File: config.mk
export PLATFORM = ihp-sg13g2
export DESIGN_NAME = cache_mem_arbiter
export DESIGN_NICKNAME = d
export VERILOG_FILES = /design/src/rtl/cache_mem_arbiter.sv
export SDC_FILE = /design/constraint.sdc
export NUM_CORES = 1
export LEC_CHECK = 0
export BUFFER_PORTS_ARGS = -buffer_cell sg13g2_buf_2
export CAP_MARGIN = 25
export CORE_MARGIN = 20
export CORE_UTILIZATION = 35
export CTS_BUF_LIST = sg13g2_buf_2 sg13g2_buf_4 sg13g2_buf_8
export CTS_CLUSTER_SIZE = 6
export DETAILED_ROUTE_END_ITERATION = 16
export PLACE_DENSITY = 0.82
export SLEW_MARGIN = 20
export SYNTH_ARGS = -nofsm -noshare
export SYNTH_HDL_FRONTEND = slang
export SYNTH_SLANG_ARGS = --single-unit
File: constraint.sdc
create_clock -name clk -period 1.4 [get_ports clk]
set_input_delay 0.07 -clock clk [delete_from_list [all_inputs] [get_ports clk]]
set_output_delay 0.07 -clock clk [all_outputs]
set_load 0.02 [all_outputs]
File: src/rtl/cache_mem_arbiter.sv
// Shares one pipelined main memory between the I-cache and D-cache, routing read returns to the issuer.
// Build option: define ARB_ROUND_ROBIN_EN to alternate the winner of simultaneous IDLE requests.
module cache_mem_arbiter #(
    parameter int MEM_LATENCY = 4,
    parameter int ADDR_W      = 16,
    parameter int DATA_W      = 16
) (
    input  logic              clk,
    input  logic              rst,
    input  logic              icache_MemRead,
    input  logic [ADDR_W-1:0] icache_mem_addr,
    output logic              icache_grant,
    output logic              icache_MemDataValid,
    output logic [DATA_W-1:0] icache_mem_read_data,
    input  logic              dcache_MemRead,
    input  logic              dcache_MemWrite,
    input  logic [ADDR_W-1:0] dcache_mem_addr,
    input  logic [DATA_W-1:0] dcache_mem_write_data,
    output logic              dcache_grant,
    output logic              dcache_MemDataValid,
    output logic [DATA_W-1:0] dcache_mem_read_data,
    output logic              mem_enable,
    output logic              mem_wr,
    output logic [ADDR_W-1:0] mem_addr,
    output logic [DATA_W-1:0] mem_data_in,
    input  logic              mem_data_valid,
    input  logic [DATA_W-1:0] mem_data_out
);

    localparam int CNT_W = $clog2(MEM_LATENCY + 1);
    localparam logic [CNT_W-1:0] CNT_FULL = CNT_W'(MEM_LATENCY);

    typedef enum logic [1:0] {IDLE, I_GRANT, D_GRANT, DRAIN} state_t;
    typedef enum logic [1:0] {OWN_NONE, OWN_I, OWN_D} owner_t;

    state_t           state_reg, state_next;
    owner_t           owner_reg, owner_next;
    logic [CNT_W-1:0] cnt_reg, cnt_next;
    owner_t           cur_owner, tie_winner;
    logic             d_req, i_req, owner_req, full, issue, read_issue, ret_valid;

`ifdef ARB_ROUND_ROBIN_EN
    logic last_i_reg, last_i_next;
    assign tie_winner  = last_i_reg ? OWN_D : OWN_I;
    assign last_i_next = (state_reg == IDLE && cur_owner != OWN_NONE) ? (cur_owner == OWN_I) : last_i_reg;
`else
    assign tie_winner = OWN_D;
`endif

    assign d_req = dcache_MemRead | dcache_MemWrite;
    assign i_req = icache_MemRead;
    assign full  = (cnt_reg == CNT_FULL);

    // In IDLE the arbitration winner is treated as owner in the same cycle (zero-latency grant).
    always_comb begin
        cur_owner = OWN_NONE;
        unique case (state_reg)
            IDLE: begin
                if (d_req && i_req) cur_owner = tie_winner;
                else if (d_req)     cur_owner = OWN_D;
                else if (i_req)     cur_owner = OWN_I;
            end
            I_GRANT: cur_owner = OWN_I;
            D_GRANT: cur_owner = OWN_D;
            default: cur_owner = OWN_NONE;
        endcase
    end

    assign owner_req  = (cur_owner == OWN_D) ? d_req : ((cur_owner == OWN_I) ? i_req : 1'b0);
    assign issue      = owner_req & ~full & ~rst;
    assign read_issue = issue & ~mem_wr;

    assign icache_grant = issue & (cur_owner == OWN_I);
    assign dcache_grant = issue & (cur_owner == OWN_D);
    assign mem_enable   = issue;
    assign mem_wr       = dcache_grant & dcache_MemWrite;
    assign mem_addr     = dcache_grant ? dcache_mem_addr : (icache_grant ? icache_mem_addr : '0);
    assign mem_data_in  = dcache_grant ? dcache_mem_write_data : '0;

    // Returns with nothing outstanding (stale after reset, or spurious) are dropped.
    assign ret_valid            = mem_data_valid & (cnt_reg != '0) & ~rst;
    assign icache_MemDataValid  = ret_valid & (owner_reg == OWN_I);
    assign dcache_MemDataValid  = ret_valid & (owner_reg == OWN_D);
    assign icache_mem_read_data = mem_data_out;
    assign dcache_mem_read_data = mem_data_out;

    always_comb begin
        cnt_next = cnt_reg;
        if (read_issue && !ret_valid)      cnt_next = cnt_reg + CNT_W'(1);
        else if (!read_issue && ret_valid) cnt_next = cnt_reg - CNT_W'(1);
    end

    // Release decisions use the post-update count so a return landing in the release cycle is not missed.
    always_comb begin
        state_next = state_reg;
        owner_next = owner_reg;
        unique case (state_reg)
            IDLE: begin
                if (cur_owner != OWN_NONE) begin
                    state_next = (cur_owner == OWN_I) ? I_GRANT : D_GRANT;
                    owner_next = cur_owner;
                end
            end
            I_GRANT, D_GRANT: begin
                if (!owner_req) begin
                    if (cnt_next == '0) begin
                        state_next = IDLE;
                        owner_next = OWN_NONE;
                    end else begin
                        state_next = DRAIN;
                    end
                end
            end
            default: begin
                if (cnt_next == '0) begin
                    state_next = IDLE;
                    owner_next = OWN_NONE;
                end
            end
        endcase
    end

    always_ff @(posedge clk) begin
        if (rst) begin
            state_reg  <= IDLE;
            owner_reg  <= OWN_NONE;
            cnt_reg    <= '0;
`ifdef ARB_ROUND_ROBIN_EN
            last_i_reg <= 1'b1;
`endif
        end else begin
            state_reg  <= state_next;
            owner_reg  <= owner_next;
            cnt_reg    <= cnt_next;
`ifdef ARB_ROUND_ROBIN_EN
            last_i_reg <= last_i_next;
`endif
        end
    end

endmodule

==> impl_metrics.csv <==
group,metric,value,unit
run_status,status,"finished, final reports clean",
sta,worst_slack,0.08176,ns
power,p_leak,142.6,nW
final_layout,syn2layout_area_growth,40.43,%
sta,worst_pin_slew,0.2733,ns
drt,ant_nets,0,
clock_tree,clock_latency,0.16,ns
synth,synth_comb_area_leader,"simple AND/OR/NAND/NOR gates",
power,sw_frac_of_total,0.2907,
global_routing,grt_pass1_vias,1170,
synth,synth_xor_area_frac,0.008514,
critical_path,max_stage_delay,0.23,ns
global_routing,grt_pass1_wl,7876,µm
final_layout,diodes,0,
synth,yosysTopAreaCellShare,0.2011,
drt,wl_metal2,3355,µm
die,coreArea,4473,µm²
clock_tree,cts-root-buf,"buf_4",
sta,relSlewSlack,0.8910,
sta,fin_crit_sh,0.9416,
power,p_int,516.2,µW
synth,synth_most_common_cell,"buf_1",
critical_path,cp_max_fo,7,
drt,route.metal3.wl,2097,µm
final_layout,stdcell_area,2395,µm²
critical_path,worst_setup_path_end_kind,"output port",
clock_tree,clockBufferDepth,2,
drt,wl_per_cell,24.11,µm
sta,fin_skew,0.004257,ns
die,start_util,0.3813,
placement,dp_hpwl,4912,µm
global_routing,grt_overflow,0,
sta,finalMaxSlewViolations,0,
clock_tree,clk_pin_slew,0.04,ns
sta,fin_crit,1.318,ns
critical_path,cpMaxStageDelayCell,"dfrbpq_1",
power,clkPwrFrac,0.178,
clock_tree,cts_tree,"done",
synth,syn_inst,155,
die,die_height,109.8,µm
synth,seq_area_frac_synth,0.2011,
clock_tree,htree_levels,1,
clock_tree,clock_sinks,7,
critical_path,crit_family,"simple AND/OR/NAND/NOR gates",
critical_path,cp.required,1.33,ns
synth,synthMuxAreaShare,0.03193,
sta,setup_viol,0,
global_routing,grt_max_degree,9,
synth,synthTopCellsByCount,"32 x buf_1, 22 x inv_1, 19 x and2_1",
critical_path,cp-start-kind,"flip-flop",
synth,ys_types,27,
drt,drc,0,
power,irDropWorstVdd,2.195,mV
synth,ys.flop_type,"dfrbpq_1",
drt,viasPerCell,5.281,
die,dieArea,12060,µm²
final_layout,drive_gt1_frac,0.4502,
sta,fmax,758.6,MHz
global_routing,grt_usage,0.06041,
power,pwr-share-comb,0.402,
drt,drt_iter0_markers,73,
synth,yosys.area.top_type,"dfrbpq_1",
synth,ys_ff_latch,7,
placement,port_buffers,91,
power,p_switching,211.6,µW
drt,routed_wirelength,5569,µm
placement,place_worst_setup_slack,0.2204,ns
die,ioPinCount,140,
final_layout,layout.nets,302,
global_routing,antenna_found_initial,0,
synth,syn-cell-area,1706,µm²
synth,synth_compound_area_frac,0.1848,
drt,drt_pass1_iterations,4,
sta,finalHoldViolations,0,
placement,gp_congestion,0.5888,
die,rows,17,
synth,synthTopCellsByArea,"dfrbpq_1 20%, buf_1 14%, a22oi_1 11%",
min_path,min_path_type,"primary input to flip-flop",
clock_tree,ctsHoldBuffers,0,
critical_path,crit_chain,"nor2_1, a21o_2, nor3_2, buf_8, buf_1, and2_1, buf_2",
drt,dr_total_vias,1220,
clock_tree,cts_made_buffers,3,
drt,wl_metal4,101,µm
final_layout,largest_reg_flops,3,
power,power_density,304.0,nW/µm²
critical_path,cp_num_buf_inv,3,
final_layout,n_fill_cell,284,
placement,placed_area,2268,µm²
sta,drv_fanout,0,
critical_path,crit_type,"flip-flop to output port",
synth,ys_warn_count,1,
die,tap_cells,0,
die,die_w,109.8,µm
critical_path,cp.arrival,1.25,ns
job,maxCapViolations,0,
synth,yosys.area_share.simple,0.2852,
synth,syn_avg_cell_area,11.00,µm²
power,power.share.sequential,0.420,
[metal layers]
| metal | part of all wire | GRT usage | vias to the layer above |
|---|---|---|---|
| Metal5 | 0.0027 | 0 | - |
| Metal4 | 0.018 | 0.0007899 | 2 |
| Metal3 | 0.38 | 0.08715 | 35 |
| Metal2 | 0.60 | 0.1639 | 555 |
| Metal1 | - | - | 628 |
[power by group through the flow]
| stage | sequential [mW] | clock, mW | combinational, mW |
|---|---|---|---|
| 2_1_floorplan | 0.305 | 0 | 0.217 |
| 3_3_place_gp | 0.307 | 0 | 0.272 |
| 3_5_place_dp | 0.308 | 0 | 0.275 |
| 4_1_cts | 0.306 | 0.132 | 0.277 |
| 5_1_grt | 0.308 | 0.145 | 0.315 |
| 6_report | 0.306 | 0.130 | 0.293 |
[worst reg2reg max path, stage by stage (launching register included)]
cell and delay, ns:
dfrbpq_1 0.24, inv_2 0.07, a221oi_1 0.27, nand2_2 0.14, mux2_1 0.16, a221oi_1 0.16
[final timing paths]
| path | from | end | slack (ns) | cells after the start |
|---|---|---|---|---|
| hold / removal | rst | state_reg[0] | 0.07 | 2 |
| hold reg to reg | owner_reg[0] | owner_reg[0] | 0.31 | 2 |
| setup / recovery | cnt_reg[0] | mem_data_in[14] | 0.08 | 7 |
| setup reg to reg | state_reg[0] | state_reg[0] | 0.21 | 5 |
[metrics by stage]
step / utilization / total power [mW] / hold slack [ns] / instances / setup TNS, ns
3_5_place_dp: 0.5071 / 0.5839 / 0.1401 / 222 / 0
2_1_floorplan: - / 0.5227 / 0.1862 / 161 / 0
3_3_place_gp: 0.5071 / 0.5793 / 0.1401 / 222 / 0
5_1_grt: 0.5355 / 0.7679 / 0.07993 / 231 / -0.001228
4_1_cts: 0.5181 / 0.7153 / 0.07225 / 226 / 0
6_report: 0.5355 / 0.7280 / 0.07012 / 231 / 0
[cells by family after synthesis]
logic type	Yosys count
other	1
multiplexers	3
XOR/XNOR	1
flip-flops	7
AO/OA/AOI/OAI	29
buffers and inverters	60
AND/OR/NAND/NOR	54
[layout by cell type (no fill, tap or decap), types with 4 or more instances in the layout]
| master | netlist | routed |
|---|---|---|
| inv_1 | 22 | 23 |
| a22oi_1 | 17 | 17 |
| buf_4 | 0 | 4 |
| nand2_1 | 4 | 4 |
| dfrbpq_1 | 7 | 7 |
| nand2b_1 | 5 | 5 |
| buf_1 | 32 | 8 |
| buf_2 | 1 | 92 |
| nor2_1 | 11 | 11 |
| and2_1 | 19 | 19 |
| o21ai_1 | 5 | 5 |
| tiehi | 1 | 7 |
[layout make-up]
type / count / area (µm²) / area share
inverters: 23 / 127.0 / 0.05303
clock inverters: 1 / 5.443 / 0.002273
multi-input cells: 87 / 870.9 / 0.3636
repair buffers: 103 / 954.4 / 0.3985
tie cells: 7 / 50.80 / 0.02121
flip-flops and latches: 7 / 342.9 / 0.1432
clock buffers: 3 / 43.55 / 0.01818
[timing repair]
action	in CTS	in global routing
resized for setup	0	5
setup buffers	0	5
setup endpoints to repair	0	29
Power figures use the tool's default switching activity.
